<file path="src/rtl/bpm_hist_ctrl.sv">
// bpm_hist_ctrl: sequencing controller for the 4 x 128-bit BPM history RAM.
// Packs 8-bit BPM samples 16 to a line, commits full or flushed lines into
// the RAM as a ring buffer, and serves single-line reads by age (0 = newest).
// Optional build macro BPM_HIST_AVG_EN adds a per-line average output
// (line_avg/avg_valid) computed by a sequential restoring divider.
module bpm_hist_ctrl #(
    parameter int SAMPLE_W = 8,
    parameter int LINE_W   = 128,
    parameter int DEPTH    = 4,
    parameter int ADDR_W   = 2
) (
    input  logic                clk,
    input  logic                reset,
    input  logic                bpm_valid,
    input  logic [SAMPLE_W-1:0] bpm_in,
    input  logic                flush,
    output logic                ram_we,
    output logic [ADDR_W-1:0]   ram_addr_in,
    output logic [LINE_W-1:0]   ram_din,
    output logic [ADDR_W-1:0]   ram_addr_out,
    input  logic [LINE_W-1:0]   ram_dout,
    input  logic                rd_req,
    input  logic [ADDR_W-1:0]   rd_age,
    output logic                rd_ready,
    output logic                rd_valid,
    output logic                rd_err,
    output logic [LINE_W-1:0]   rd_data,
    output logic [ADDR_W:0]     lines_valid
`ifdef BPM_HIST_AVG_EN
    ,
    output logic [SAMPLE_W-1:0] line_avg,
    output logic                avg_valid
`endif
);

    localparam int SPL   = LINE_W / SAMPLE_W;
    localparam int CNT_W = $clog2(SPL);
    localparam int LV_W  = ADDR_W + 1;

    typedef enum logic [1:0] {RD_IDLE, RD_ADDR, RD_CAP} rd_state_e;

    // Fill buffer and commit path
    logic [LINE_W-1:0] fill_q, fill_d, line_w;
    logic [CNT_W-1:0]  fill_cnt_q, fill_cnt_d;
    logic              line_done;
    logic              ram_we_q;
    logic [ADDR_W-1:0] wr_ptr_q, wr_ptr_nxt;
    logic [LINE_W-1:0] ram_din_q;
    logic [LV_W-1:0]   lines_valid_q;

    // Read FSM
    rd_state_e         rd_state_q;
    logic              rd_bad_q;
    logic [ADDR_W-1:0] ram_addr_out_q;
    logic              rd_ready_q, rd_valid_q, rd_err_q;
    logic [LINE_W-1:0] rd_data_q;
    logic              hit_now, hit_next;

    // Merge any same-cycle sample into the line and decide whether it closes.
    // NOTE: every always_comb output gets a default first so no latch is inferred.
    always_comb begin
        line_w = fill_q;
        if (bpm_valid) begin
            line_w[int'(fill_cnt_q)*SAMPLE_W +: SAMPLE_W] = bpm_in;
        end
        line_done  = (bpm_valid && (fill_cnt_q == CNT_W'(SPL-1))) ||
                     (flush && (bpm_valid || (fill_cnt_q != '0)));
        fill_d     = line_w;
        fill_cnt_d = fill_cnt_q + CNT_W'(bpm_valid);
        if (line_done) begin
            fill_d     = '0;
            fill_cnt_d = '0;
        end
    end

    // Write pointer as it will be after this cycle's commit (if any).
    assign wr_ptr_nxt = ram_we_q ? (wr_ptr_q + ADDR_W'(1)) : wr_ptr_q;

    // A commit lands on the latched read address in this cycle or the next.
    assign hit_now  = ram_we_q  && (wr_ptr_q   == ram_addr_out_q);
    assign hit_next = line_done && (wr_ptr_nxt == ram_addr_out_q);

    // Packing, commit strobe and ring-buffer bookkeeping.
    // NOTE: sequential state uses <= only, so every reader sees the pre-edge value.
    always_ff @(posedge clk or posedge reset) begin
        if (reset) begin
            fill_q        <= '0;
            fill_cnt_q    <= '0;
            ram_we_q      <= 1'b0;
            ram_din_q     <= '0;
            wr_ptr_q      <= '0;
            lines_valid_q <= '0;
        end else begin
            fill_q     <= fill_d;
            fill_cnt_q <= fill_cnt_d;
            ram_we_q   <= line_done;
            if (line_done) begin
                ram_din_q <= line_w;
            end
            if (ram_we_q) begin
                wr_ptr_q <= wr_ptr_q + ADDR_W'(1);
                if (lines_valid_q != LV_W'(DEPTH)) begin
                    lines_valid_q <= lines_valid_q + LV_W'(1);
                end
            end
        end
    end

    // Read FSM: accept in IDLE, let the RAM settle in ADDR, present in CAP.
    // The line is registered on the ADDR->CAP edge so rd_valid appears two
    // cycles after acceptance; an invalid age walks the same path so both
    // outcomes share that latency.
    always_ff @(posedge clk or posedge reset) begin
        if (reset) begin
            rd_state_q     <= RD_IDLE;
            rd_bad_q       <= 1'b0;
            ram_addr_out_q <= '0;
            rd_ready_q     <= 1'b1;
            rd_valid_q     <= 1'b0;
            rd_err_q       <= 1'b0;
            rd_data_q      <= '0;
        end else begin
            rd_valid_q <= 1'b0;
            case (rd_state_q)
                RD_IDLE: begin
                    if (rd_req) begin
                        rd_ready_q <= 1'b0;
                        rd_state_q <= RD_ADDR;
                        rd_bad_q   <= ({1'b0, rd_age} >= lines_valid_q);
                        if ({1'b0, rd_age} < lines_valid_q) begin
                            ram_addr_out_q <= wr_ptr_q - ADDR_W'(1) - rd_age;
                        end
                    end
                end
                RD_ADDR: begin
                    rd_valid_q <= 1'b1;
                    rd_state_q <= RD_CAP;
                    if (rd_bad_q || hit_now || hit_next) begin
                        rd_err_q  <= 1'b1;
                        rd_data_q <= '0;
                    end else begin
                        rd_err_q  <= 1'b0;
                        rd_data_q <= ram_dout;
                    end
                end
                RD_CAP: begin
                    rd_ready_q <= 1'b1;
                    rd_state_q <= RD_IDLE;
                end
                default: begin
                    rd_ready_q <= 1'b1;
                    rd_state_q <= RD_IDLE;
                end
            endcase
        end
    end

    assign ram_we       = ram_we_q;
    assign ram_addr_in  = wr_ptr_q;
    assign ram_din      = ram_din_q;
    assign ram_addr_out = ram_addr_out_q;
    assign rd_ready     = rd_ready_q;
    assign rd_valid     = rd_valid_q;
    assign rd_err       = rd_err_q;
    assign rd_data      = rd_data_q;
    assign lines_valid  = lines_valid_q;

`ifdef BPM_HIST_AVG_EN
    localparam int ACC_W  = 12;
    localparam int NUM_W  = CNT_W + 1;
    localparam int STEP_W = $clog2(SAMPLE_W) + 1;

    logic [ACC_W-1:0]    acc_q, acc_sum, avg_sum_q;
    logic [NUM_W-1:0]    avg_cnt_q;
    logic                div_busy_q;
    logic [STEP_W-1:0]   div_step_q;
    logic [NUM_W-1:0]    div_rem_q, div_den_q, rem_nxt;
    logic [SAMPLE_W-1:0] div_num_q, div_quo_q;
    logic [NUM_W:0]      trial;
    logic                qbit;
    logic [SAMPLE_W-1:0] line_avg_q;
    logic                avg_valid_q;

    // Running line sum and one restoring-division step.
    // The sum is below 256*count, so its top bits are already smaller than
    // the divisor and SAMPLE_W steps yield the whole quotient.
    always_comb begin
        acc_sum = acc_q + (bpm_valid ? ACC_W'(bpm_in) : ACC_W'(0));
        trial   = {div_rem_q, div_num_q[SAMPLE_W-1]};
        qbit    = (trial >= {1'b0, div_den_q});
        rem_nxt = qbit ? NUM_W'(trial - {1'b0, div_den_q}) : NUM_W'(trial);
    end

    // Accumulate per line, then divide sum by sample count after each commit.
    always_ff @(posedge clk or posedge reset) begin
        if (reset) begin
            acc_q       <= '0;
            avg_sum_q   <= '0;
            avg_cnt_q   <= '0;
            div_busy_q  <= 1'b0;
            div_step_q  <= '0;
            div_rem_q   <= '0;
            div_den_q   <= '0;
            div_num_q   <= '0;
            div_quo_q   <= '0;
            line_avg_q  <= '0;
            avg_valid_q <= 1'b0;
        end else begin
            avg_valid_q <= 1'b0;
            acc_q       <= line_done ? ACC_W'(0) : acc_sum;
            if (line_done) begin
                avg_sum_q <= acc_sum;
                avg_cnt_q <= NUM_W'(fill_cnt_q) + NUM_W'(bpm_valid);
            end
            if (ram_we_q) begin
                div_busy_q <= 1'b1;
                div_step_q <= '0;
                div_rem_q  <= NUM_W'(avg_sum_q[ACC_W-1:SAMPLE_W]);
                div_num_q  <= avg_sum_q[SAMPLE_W-1:0];
                div_den_q  <= avg_cnt_q;
                div_quo_q  <= '0;
            end else if (div_busy_q) begin
                div_rem_q  <= rem_nxt;
                div_num_q  <= {div_num_q[SAMPLE_W-2:0], 1'b0};
                div_quo_q  <= {div_quo_q[SAMPLE_W-2:0], qbit};
                div_step_q <= div_step_q + STEP_W'(1);
                if (div_step_q == STEP_W'(SAMPLE_W-1)) begin
                    div_busy_q  <= 1'b0;
                    avg_valid_q <= 1'b1;
                    line_avg_q  <= {div_quo_q[SAMPLE_W-2:0], qbit};
                end
            end
        end
    end

    assign line_avg  = line_avg_q;
    assign avg_valid = avg_valid_q;
`endif

endmodule
</file>
<file path="config.mk">
export PLATFORM = asap7
export DESIGN_NAME = bpm_hist_ctrl
export DESIGN_NICKNAME = d
export VERILOG_FILES = /design/src/rtl/bpm_hist_ctrl.sv
export SDC_FILE = /design/constraint.sdc
export NUM_CORES = 1
export LEC_CHECK = 0
export BUFFER_PORTS_ARGS = -buffer_cell BUFx3_ASAP7_75t_R
export CAP_MARGIN = 40
export CORE_ASPECT_RATIO = 0.9
export CORE_MARGIN = 1
export CORE_UTILIZATION = 53
export CORNER = BC
export CTS_CLUSTER_DIAMETER = 15
export CTS_CLUSTER_SIZE = 14
export DETAILED_ROUTE_END_ITERATION = 7
export GPL_TIMING_DRIVEN = 0
export HOLD_SLACK_MARGIN = 12.0
export PLACE_DENSITY = 0.78
export RECOVER_POWER = 50
export SLEW_MARGIN = 20
export SYNTH_ARGS = -nofsm -noshare
export SYNTH_HDL_FRONTEND = slang
export SYNTH_SLANG_ARGS = --single-unit
</file>
<file path="constraint.sdc">
# times in ps, capacitances in fF
create_clock -name clk -period 1150 [get_ports clk]
set_clock_uncertainty 15 [all_clocks]
set_input_delay 57.5 -clock clk [delete_from_list [all_inputs] [get_ports clk]]
set_output_delay 57.5 -clock clk [all_outputs]
set_load 0.5 [all_outputs]
</file>
; Word-level counts from Yosys, hierarchy flattened
; Cells that the tools add are included.
[totals]
reg_bits = 402
elab_cells = 56
[op_classes]
addsub = 6
order_cmp = 2
eq_ne = 6
shifts = 2
muxes = 12
bitwise_logic = 1
reduce_logical = 14
[ops]
columns = op, n
row1 = $mux W128, 3
row2 = $bwmux W128, 1
row3 = $shift A8 B33 Y128 const A, 1
row4 = $shiftx A8 B33 Y128, 1
row5 = $neg A7 Y33, 1
row6 = $reduce_and A2 Y1, 3
row7 = $add A4 B1 Y4, 1
row8 = $eq A2 B2 Y1, 2
row9 = $eq A4 B4 Y1 const B, 1
row10 = $logic_and A1 B1 Y1, 4
row11 = $logic_or A1 B1 Y1, 4
row12 = $mux W2, 2
row13 = $mux W4, 1
row14 = $pmux W2 S2, 1
row15 = $reduce_bool A4 Y1, 1
row16 = $add A3 B1 Y3 const B, 1
row17 = $ge A2 B3 Y1, 1
row18 = $lt A2 B3 Y1, 1
row19 = $mux W1, 3
row20 = $ne A3 B3 Y1 const B, 1
row21 = $reduce_and A3 Y1, 1
row22 = $add A2 B1 Y2 const B, 1
row23 = $eq A2 B1 Y1 const B, 1
row24 = $logic_not A2 Y1, 1
row25 = 5 further kinds, 5

; Depth between registers and ports, before layout
; Gate-level depths: netlist of run 1.
[logic_depth]
ltp_word = 7
mapped_depth = 9
ltp_nobuf = 6

; Least setup slack after synthesis of run 1
; No wires, ideal clock.
[synth_timing]
kind = input-to-reg
start = input port bpm_valid
end = register ram_din_q[0] (netlist: ram_din[0])
setup_time_ps = 14.7
arrival_time_ps = 198.9
required_time_ps = 1120.3
setup_slack_ps = 921.5
cell_stages = 8
path_cell_list = BUFx3 > AND4x1 > OAI22x1 > BUFx4f > BUFx6f > BUFx3 > NAND2x1 > OA21x2
[synth_via]
elab_chain_cells = 3
[synth_rtl]
columns = element, line
row1 = start: declaration, 14  ; input logic bpm_valid,
row2 = $logic_or A1 B1 Y1, 67  ; (flush && (bpm_valid || (fill_cnt_q != '0)));
row3 = $logic_and A1 B1 Y1, 67
row4 = $logic_or A1 B1 Y1, 66  ; line_done = (bpm_valid && (fill_cnt_q == CNT_W'(SPL-1))) ||
row5 = end signal: assignment, 98  ; ram_din_q <= line_w;
row6 = end: declaration, 48  ; logic [LINE_W-1:0] ram_din_q;
; Several ways; a longest one is shown, not always the timed one.
; A chain may end at the register's enable or synchronous reset.

==> results.py, run 1 <==
metrics = {
    "run": {
        "maxCapViolations": 0,
    },
    "clock_network": {
        "clkSlewWorstSetupHoldPaths_ps": 9,
        "cts_setup_buffers": 0,
        "clk_latency_ps": 69,
        "clock-sinks": 402,
        "clockBufferDepth": 3,
        "post_cts_resize_count": 0,
        "root_buffer": "BUFx8",
        "numCtsBuffers": 34,
        "htreeDepth": 2,
        "cts_tree": "done",
    },
    "timing": {
        "period_needed_ps": 441,
        "slew-limit-headroom": 0.409,
        "rsz0062_at_grt": "no",
        "fmax_mhz": 2270,
        "drv_slew": 0,
        "fin_ws_ps": 709,
        "tightest_slew_ps": 189,
        "finalHoldViolCount": 0,
        "period_share": 0.383,
        "setup_viol": 0,
    },
    "worst_hold_path": {
        "holdPathStages": 4,
        "hp-start": "ram_dout[22]",
        "hp-class": "primary input to flip-flop",
    },
    "final_layout": {
        "fin_util": 0.701,
        "diodes": 0,
        "final_common_cell": "BUFx2",
        "instances_no_fill": 3068,
        "fin_nets": 3051,
        "mostFrequentLayoutCells": "BUFx2, DFFASRHQNx1, TIEHIx1",
        "final_layout_size_suffix_gt1_frac": 0.413,
        "syn2layout_area_growth_pct": 31.4,
        "design_area_um2": 356,
    },
    "yosys": {
        "syn_inst": 1809,
        "synthTopCellsByArea": "DFFASRHQNx1, OA21x2, NAND2x1",
        "syn-cell-area_um2": 271,
        "yosysWarnings": 1,
        "yosysTopAreaCell": "DFFASRHQNx1",
        "ys_seq_area_frac": 0.563,
        "syn_avg_cell_area_um2": 0.150,
        "yosysTopAreaCellShare": 0.563,
        "ys_types": 31,
        "ys_ff_latch": 402,
    },
    "grt": {
        "grt_pass1_wl_um": 11100,
        "grt_remaining_overflow": 0,
        "grt_pass1_vias": 19881,
        "grt.total_usage": 0.142,
        "grt_max_degree": 53,
    },
    "drt": {
        "vias_per_cell": 7.14,
        "ant_nets": 0,
        "dr.pass1.iters": 5,
        "totalWireLength_um": 7300,
        "post_drt_wl_per_cell_um": 2.38,
        "drt_iter0_markers": 570,
        "drc": 0,
        "vias": 21901,
    },
    "place": {
        "io_buffers": 409,
        "place_congestion": 0.620,
        "dp_hpwl_um": 5040,
        "placedCellCount": 2786,
        "dpl_cell_area_um2": 331,
        "post-place-ws_ps": 884,
    },
    "floorplan": {
        "die_y_um": 23.4,
        "die_w_um": 25.8,
        "core-area_um2": 507,
        "ios": 410,
        "start_util": 0.534,
        "num_rows": 79,
        "die_area_um2": 605,
    },
    "power": {
        "combPwrFrac": 0.346,
        "ir_worst_vdd_v": 0.00189,
        "power_frac_seq": 0.380,
        "p_int_mw": 1.16,
        "power.clock.fraction": 0.274,
        "power_density_nw_per_um2": 4760,
        "switching_share": 0.315,
        "p_leak_nw": 175,
        "p_switching_mw": 0.534,
    },
    "status": {
        "status": "finished clean",
    },
    "critical_path": {
        "crit_path_start_kind": "primary input",
        "startpoint": "reset",
        "timing_worst_setup_path_type": "primary input to asynchronous set/reset pin",
        "worstPathMaxFanout": 51,
        "end_kind": "asynchronous set/reset pin",
        "arrival_ps": 510,
        "r2r-start": "fill_cnt_q[1]",
        "required_ps": 1220,
        "reg2reg_depth": 8,
    },
}
## kinds of logic after synthesis
family,after synthesis,share of synthesized area
AOI/OAI and AO/OA,400,0.157
xor gates and xnor gates,9,0.00534
adders and majority gates,1,0.000485
buffers and inverters,439,0.0918
DFF,402,0.563
other,1,0.000162
and+or+nand+nor,557,0.182
## flip-flops by register name, indices dropped and copies added, names as in the netlist
| signal | count |
|---|---|
| fill_q | 128 |
| ram_din | 128 |
| rd_data | 128 |
| fill_cnt_q | 4 |
| lines_valid | 3 |
| ram_addr_in | 2 |
| ram_addr_out | 2 |
| rd_state_q | 2 |
| ram_we | 1 |
| rd_bad_q | 1 |
| rd_err | 1 |
| rd_ready | 1 |
| rd_valid | 1 |
## synth_stat cells
cell	instances
DFFASRHQNx1	402
INVx1	280
NAND2x1	196
OA21x2	186
AND3x1	135
AND2x2	134
AO32x1	128
BUFx2	109
NOR2x1	67
AO21x1	54
BUFx3	40
AOI21x1	20
BUFx4f	8
OA211x2	8
XNOR2x2	7
OR3x1	6
AND4x1	4
OR2x2	4
OR4x1	4
OR5x1	4
NAND3x1	2
XOR2x2	2
AND5x1	1
AOI22x1	1
BUFx6f	1
INVx2	1
MAJx2	1
OA31x2	1
OAI21x1	1
OAI22x1	1
TIEHIx1	1
## layer usage
metal | vias to the layer above | wire length, um | track usage
M7 | - | 0 | 0
M1 | 7625 | - | -
M2 | 11637 | 2250 | 0.322
M5 | 16 | 257 | 0.0340
M4 | 312 | 1190 | 0.0547
M3 | 2311 | 3590 | 0.289
M6 | 0 | 13 | 0
## worst paths after layout
| path | endpoint | slack, ps |
|---|---|---|
| min in group asynchronous | rd_data[67] | 58 |
| worst max register to register | rd_data[71] | 898 |
| worst max-delay path | ram_din[116] | 709 |
| max in group clk | rd_data[71] | 898 |
| worst min register to register | ram_din[120] | 25 |
| worst min-delay path | rd_data[22] | 15 |
## timing repair
action,CTS,global route
setup endpoints to repair,0,0
hold buffers,233,11
endpoints found under the hold margin,196,11
## per-stage QoR
| stage | total power [mW] | hold WS [ps] | setup TNS [ps] |
|---|---|---|---|
| after floorplan | 0.998 | 22.3 | 0 |
| after detailed placement | 1.25 | 24.5 | 0 |
| after CTS | 1.73 | 12.0 | 0 |
| final | 1.69 | 15.4 | 0 |
| after global routing | 1.74 | 12.0 | 0 |
| after global placement | 1.25 | 23.7 | -205 |
## area by class of cell
cell class	instances	area [um2]
Fill cell	2445	151
Tie cell	402	17.6
Clock buffer	37	11.1
Multi-Input combinational cell	967	93.2
Inverter	281	12.3
Buffer	158	12.5
Sequential cell	402	152
Tap cell	158	4.61
Timing Repair Buffer	662	51.7
Clock inverter	1	0.0729
## critical path: stages
cell and delay, ps:
BUFx2 11, BUFx2 12, BUFx2 12, BUFx2 13, INVx1 68, BUFx2 63, BUFx2 63, BUFx2 68
BUFx2 79
## power groups by stage
| stage | Sequential [mW] | Clock, mW | Combinational, mW |
|---|---|---|---|
| 2_1_floorplan | 0.653 | 0 | 0.345 |
| 6_report | 0.644 | 0.464 | 0.586 |
| 3_5_place_dp | 0.650 | 0 | 0.595 |
| 3_3_place_gp | 0.663 | 0 | 0.584 |
| 5_1_grt | 0.649 | 0.483 | 0.610 |
| 4_1_cts | 0.642 | 0.467 | 0.616 |
Power figures use the tool's default switching activity.
==> inputs of run 2 (changes only) <==
==> constraint.sdc (replaced) <==
# times in ps, capacitances in fF
create_clock -name clk -period 455 [get_ports clk]
set_clock_uncertainty 15 [all_clocks]
set_input_delay 22.75 -clock clk [delete_from_list [all_inputs] [get_ports clk]]
set_output_delay 22.75 -clock clk [all_outputs]
set_load 0.5 [all_outputs]
==> results.py, run 2 (synthesis results as in run 1) <==
metrics = {
    "drt": {
        "drt_iter0_markers": 636,
        "vias": 24881,
        "post_drt_wl_per_cell_um": 2.53,
        "dr.pass1.iters": 5,
        "ant_nets": 0,
        "vias_per_cell": 7.30,
        "drc": 0,
        "totalWireLength_um": 8610,
    },
    "critical_path": {
        "arrival_ps": 322,
        "crit_path_start_kind": "primary input",
        "r2r-end": "rd_data[68]",
        "required_ps": 463,
        "cp.buffers_inverters": 7,
        "r2r-start": "fill_cnt_q[2]",
        "critPathTopFamily": "buffers and inverters",
        "timing_worst_setup_path_type": "primary input to asynchronous set/reset pin",
        "crit_top_cell": "BUFx2",
        "end_kind": "asynchronous set/reset pin",
        "max_stage_delay_ps": 142,
        "path_cells": "BUFx2, BUFx2, BUFx2, BUFx2, INVx11, BUFx2, BUFx2",
        "cp_slowest_cell": "BUFx2",
        "worstPathMaxFanout": 131,
        "reg2reg_depth": 9,
        "reg2reg_slack_ps": 191,
    },
    "final_layout": {
        "final_layout_size_suffix_gt1_frac": 0.475,
        "fin_nets": 3391,
        "fin_util": 0.748,
        "multiInputGateArea_um2": 93.2,
        "mostFrequentLayoutCells": "BUFx2, DFFASRHQNx1, TIEHIx1",
        "syn2layout_area_growth_pct": 40.2,
        "ff_latch_area_um2": 152,
        "fill_cells": 2179,
        "diodes": 0,
        "final_common_cell": "BUFx2",
    },
    "grt": {
        "use_m2": 0.366,
        "use_m4": 0.0618,
        "grt_pass1_vias": 22139,
        "grt.total_usage": 0.166,
        "grt_max_degree": 132,
        "grt.busiest_layer": "M2",
        "grt_remaining_overflow": 0,
        "grt_pass1_wl_um": 12800,
        "m3_usage": 0.340,
    },
    "power": {
        "p_leak_nw": 192,
        "ir_worst_vdd_v": 0.00520,
        "power_density_nw_per_um2": 12100,
    },
    "timing": {
        "period_needed_ps": 314,
        "tightest_slew_ps": 513,
        "drv_slew": 371,
        "finalSetupTns_ps": 0,
        "fmax_mhz": 3180,
        "finalHoldViolCount": 0,
        "setup_viol": 0,
        "rsz0062_at_grt": "no",
        "period_share": 0.691,
        "slew-limit-headroom": -0.603,
    },
    "clock_network": {
        "root_buffer": "BUFx8",
        "clkSlewWorstSetupHoldPaths_ps": 11,
        "clock-sinks": 402,
        "numCtsBuffers": 34,
        "clockBufferDepth": 3,
        "cts_setup_buffers": 0,
        "clk_latency_ps": 69,
        "htreeDepth": 2,
        "cts_tree": "done",
    },
    "place": {
        "dp_hpwl_um": 4940,
        "place_congestion": 0.658,
        "io_buffers": 409,
    },
    "floorplan": {
        "die_w_um": 25.8,
        "start_util": 0.534,
        "die_area_um2": 605,
        "ios": 410,
        "die_y_um": 23.4,
        "num_rows": 79,
        "core-area_um2": 507,
    },
    "status": {
        "status": "finished with violations",
        "violations": "capacitance limit, slew limit",
    },
    "worst_hold_path": {
        "hp-class": "primary input to asynchronous set/reset pin",
    },
    "run": {
        "maxCapViolations": 3,
    },
}
[run 2: layout make-up]
type	count	area share
tap	158	0.0121
clock buffer	37	0.0294
tie	402	0.0464
timing repair buffer	1002	0.198
clock inverter	1	0.000192
buffer	158	0.0330
sequential	402	0.402
multi-input combinational	967	0.246
inverter	281	0.0328
[run 2: through the flow]
stage	setup WS, ps	cell area [um2]	hold WS [ps]	power, mW	std cells
floorplan	65.9	288	1.78	2.50	2210
global placement	-80.7	328	17.5	3.13	2777
detailed placement	213	330	17.7	3.14	2780
CTS	202	382	-30.3	4.59	3383
global route	111	379	12.4	4.69	3408
finish	141	379	12.8	4.59	3408
[run 2: what timing repair did]
item | 4_1_cts | 5_1_grt
hold buffers | 565 | 24
gates resized for setup | 0 | 0
endpoints found under the hold margin | 788 | 91
[run 2: metal layers]
metal | vias up | wire, um
M4 | 480 | 1520
M2 | 12902 | 2440
M3 | 3124 | 4190
M7 | - | 10
M6 | 14 | 34
M5 | 56 | 415
M1 | 8305 | -
[run 2: how the worst max path moves through the flow]
stage / startpoint / endpoint / slack (ps) / cells after the start
after floorplan: reset / rd_ready / 66 / 1
after global placement: reset / rd_ready / -81 / 2
after detailed placement: fill_cnt_q[1] / ram_din[5] / 213 / 9
after CTS: fill_cnt_q[1] / rd_data[34] / 202 / 9
after global routing: reset / rd_ready / 111 / 7
final: reset / rd_ready / 141 / 7
[run 2: report_power, final]
part | internal [mW] | leakage, nW | switching [mW] | total (mW)
clock network | 0.688 | 11.2 | 0.498 | 1.19
registers | 1.48 | 43.8 | 0.170 | 1.65
logic | 0.933 | 137 | 0.823 | 1.76
[run 2: worst reg2reg max path, stage by stage (launching register included)]
cell and delay [ps]:
DFFASRHQNx1 42, BUFx3 22, NAND2x1 11, OA31x2 19, OAI22x1 19, AO21x1 26, BUFx4f 25, BUFx3 29
AO32x1 25, BUFx2 15
==> inputs of run 3 (changes only) <==
--- a/config.mk
+++ b/config.mk
@@ -5,18 +5,19 @@
 export SDC_FILE = /design/constraint.sdc
 export NUM_CORES = 1
 export LEC_CHECK = 0
+export ABC_AREA = 1
 export BUFFER_PORTS_ARGS = -buffer_cell BUFx3_ASAP7_75t_R
 export CAP_MARGIN = 40
 export CORE_ASPECT_RATIO = 0.9
 export CORE_MARGIN = 1
-export CORE_UTILIZATION = 53
+export CORE_UTILIZATION = 52
 export CORNER = BC
 export CTS_CLUSTER_DIAMETER = 15
 export CTS_CLUSTER_SIZE = 14
 export DETAILED_ROUTE_END_ITERATION = 7
 export GPL_TIMING_DRIVEN = 0
 export HOLD_SLACK_MARGIN = 12.0
-export PLACE_DENSITY = 0.78
+export PLACE_DENSITY = 0.79
 export RECOVER_POWER = 50
 export SLEW_MARGIN = 20
 export SYNTH_ARGS = -nofsm -noshare
==> constraint.sdc (replaced) <==
# times in ps, capacitances in fF
create_clock -name clk -period 283 [get_ports clk]
set_clock_uncertainty 15 [all_clocks]
set_input_delay 14.15 -clock clk [delete_from_list [all_inputs] [get_ports clk]]
set_output_delay 14.15 -clock clk [all_outputs]
set_load 0.5 [all_outputs]
==> results.py, run 3 <==
metrics = {
    "status": {
        "status": "finished with violations",
        "violations": "capacitance limit",
    },
    "clock_network": {
        "root_buffer": "BUFx8",
        "clockBufferDepth": 3,
        "cts_tree": "done",
        "clk_latency_ps": 70,
        "numCtsBuffers": 34,
        "clkSlewWorstSetupHoldPaths_ps": 10,
        "clock-sinks": 402,
        "htreeDepth": 2,
    },
    "final_layout": {
        "diodes": 0,
        "fin_nets": 3837,
        "syn2layout_area_growth_pct": 44.2,
        "multiInputGateArea_um2": 115,
        "final_layout_size_suffix_gt1_frac": 0.393,
        "mostFrequentLayoutCells": "BUFx2, DFFASRHQNx1, TIEHIx1",
        "fill_cells": 2270,
        "final_common_cell": "BUFx2",
        "ff_latch_area_um2": 152,
    },
    "drt": {
        "totalWireLength_um": 10100,
        "vias_per_cell": 6.97,
        "drt_iter0_markers": 545,
        "drc": 0,
        "post_drt_wl_per_cell_um": 2.62,
        "dr.pass1.iters": 6,
        "ant_nets": 0,
        "vias": 26913,
    },
    "critical_path": {
        "r2r-end": "rd_data[63]",
        "arrival_ps": 305,
        "timing_worst_setup_path_type": "flip-flop to flip-flop",
        "worstPathMaxFanout": 10,
        "crit_path_start_kind": "flip-flop",
        "r2r-start": "fill_cnt_q[0]",
        "reg2reg_slack_ps": 13,
        "end_kind": "flip-flop",
        "required_ps": 318,
        "reg2reg_depth": 9,
    },
    "yosys": {
        "ys_ff_latch": 402,
        "synth_fa_ha_area_frac": 0,
        "yosysMostFrequentCell": "DFFASRHQNx1",
        "synth_comb_area_leader": "simple AND/OR/NAND/NOR gates",
        "syn-cell-area_um2": 291,
        "synth_compound_area_frac": 0.154,
        "synth_commonest_cells": "DFFASRHQNx1, NAND2x1, NOR2x1",
        "synthTopCellsByArea": "DFFASRHQNx1, NAND2x1, NOR2x1",
        "yosysWarnings": 1,
        "yosysTopAreaCellShare": 0.524,
        "syn_avg_cell_area_um2": 0.146,
        "synthSimpleGateAreaFrac": 0.235,
        "ys_types": 22,
        "synthXorXnorAreaFrac": 0.00662,
        "async_reset_ff_frac": 1.00,
        "yosysTopAreaCell": "DFFASRHQNx1",
        "ys_seq_area_frac": 0.524,
        "syn_inst": 1989,
        "synth-main-ff-cell": "DFFASRHQNx1",
    },
    "place": {
        "dp_hpwl_um": 5300,
        "io_buffers": 400,
        "place_congestion": 0.620,
        "post-place-ws_ps": 20.7,
    },
    "power": {
        "power_density_nw_per_um2": 19400,
        "p_leak_nw": 205,
        "ir_worst_vdd_v": 0.00848,
    },
    "grt": {
        "grt_pass1_vias": 22369,
        "grt.total_usage": 0.152,
        "grt_max_degree": 125,
        "grt_remaining_overflow": 0,
        "grt_pass1_wl_um": 12700,
    },
    "timing": {
        "period_share": 0.953,
        "period_needed_ps": 270,
        "tightest_slew_ps": 294,
        "finalHoldViolCount": 0,
        "fin_ws_ps": 13.4,
        "setup_viol": 0,
        "drv_slew": 0,
        "slew-limit-headroom": 0.0814,
        "rsz0062_at_grt": "no",
        "fmax_mhz": 3710,
        "hold_ws_ps": 12.7,
    },
    "worst_hold_path": {
        "hp-class": "primary input to asynchronous set/reset pin",
    },
    "floorplan": {
        "die_area_um2": 658,
        "die_w_um": 26.9,
        "die_y_um": 24.4,
        "core-area_um2": 551,
        "num_rows": 82,
        "ios": 410,
        "start_util": 0.528,
    },
    "run": {
        "maxCapViolations": 1,
    },
}
run 3: cell count changes after synthesis, moves of 43 or more:
cell,previous run,this run
NOR2x1,67,331
OAI21x1,1,212
OA21x2,186,3
NAND2x1,196,355
AND2x2,134,3
AO32x1,128,0
AND3x1,135,8
AOI21x1,20,113
BUFx2,109,66
run 3: kinds of logic after synthesis:
family,Yosys count
XOR/XNOR,12
AO/OA/AOI/OAI,403
buffers and inverters,428
flip-flops,402
other,1
AND/OR/NAND/NOR,743
run 3: timing repair:
action | 4_1_cts | 5_1_grt
endpoints found under the setup margin | 0 | 1
hold buffers | 600 | 261
gates resized for setup | 0 | 0
endpoints found under the hold margin | 580 | 104
setup buffers | 0 | 1
run 3: worst max path at each step:
stage | slack, ps | startpoint | to | cells after the start
2_1_floorplan | 38 | reset | rd_ready | 1
3_3_place_gp | -37 | reset | rd_ready | 2
3_5_place_dp | 21 | fill_cnt_q[3] | ram_din[24] | 10
4_1_cts | 10 | fill_cnt_q[3] | ram_din[127] | 11
5_1_grt | 3 | fill_cnt_q[0] | rd_data[11] | 9
6_report | 13 | fill_cnt_q[0] | rd_data[63] | 9
run 3: per-layer routing:
metal | routed length (um) | share of wire | vias to the layer above | track usage
M1 | - | - | 8999 | -
M6 | 23 | 0.0023 | 0 | 0
M3 | 4990 | 0.49 | 3252 | 0.317
M4 | 1780 | 0.18 | 612 | 0.0665
M5 | 580 | 0.057 | 26 | 0.0328
M7 | 0 | 0 | - | 0
M2 | 2720 | 0.27 | 14024 | 0.332
run 3: final cells by class:
type / instances / share of cell area
tie: 402 / 0.0419
timing repair buffer: 1268 / 0.227
sequential: 402 / 0.363
multi-input combinational: 1158 / 0.274
clock buffer: 35 / 0.0250
inverter: 305 / 0.0323
buffer: 123 / 0.0239
clock inverter: 2 / 0.000522
tap: 164 / 0.0114
run 3: critical path: stages, from the launching register on:
cell	delay [ps]
DFFASRHQNx1	40
BUFx3	22
NOR2x1	17
NAND3x1	23
NOR2x1	21
NOR2x1	22
OAI21x1	13
BUFx3	24
BUFx3	27
OAI21x1	15
run 3: stage by stage:
stage / setup TNS, ps / util / total power [mW] / std cells / area (um2)
after floorplan: 0 / - / 4.73 / 2390 / 308
after global placement: -36.9 / 0.632 / 5.84 / 2954 / 348
after detailed placement: 0 / 0.635 / 5.88 / 2958 / 350
after CTS: 0 / 0.733 / 7.96 / 3595 / 404
after global routing: 0 / 0.761 / 8.29 / 3859 / 419
final: 0 / 0.761 / 8.14 / 3859 / 419
run 3: report_power, final:
group / switching (mW) / internal, mW
Clock: 0.809 / 1.05
Combinational: 2.23 / 1.44
Sequential: 0.235 / 2.38
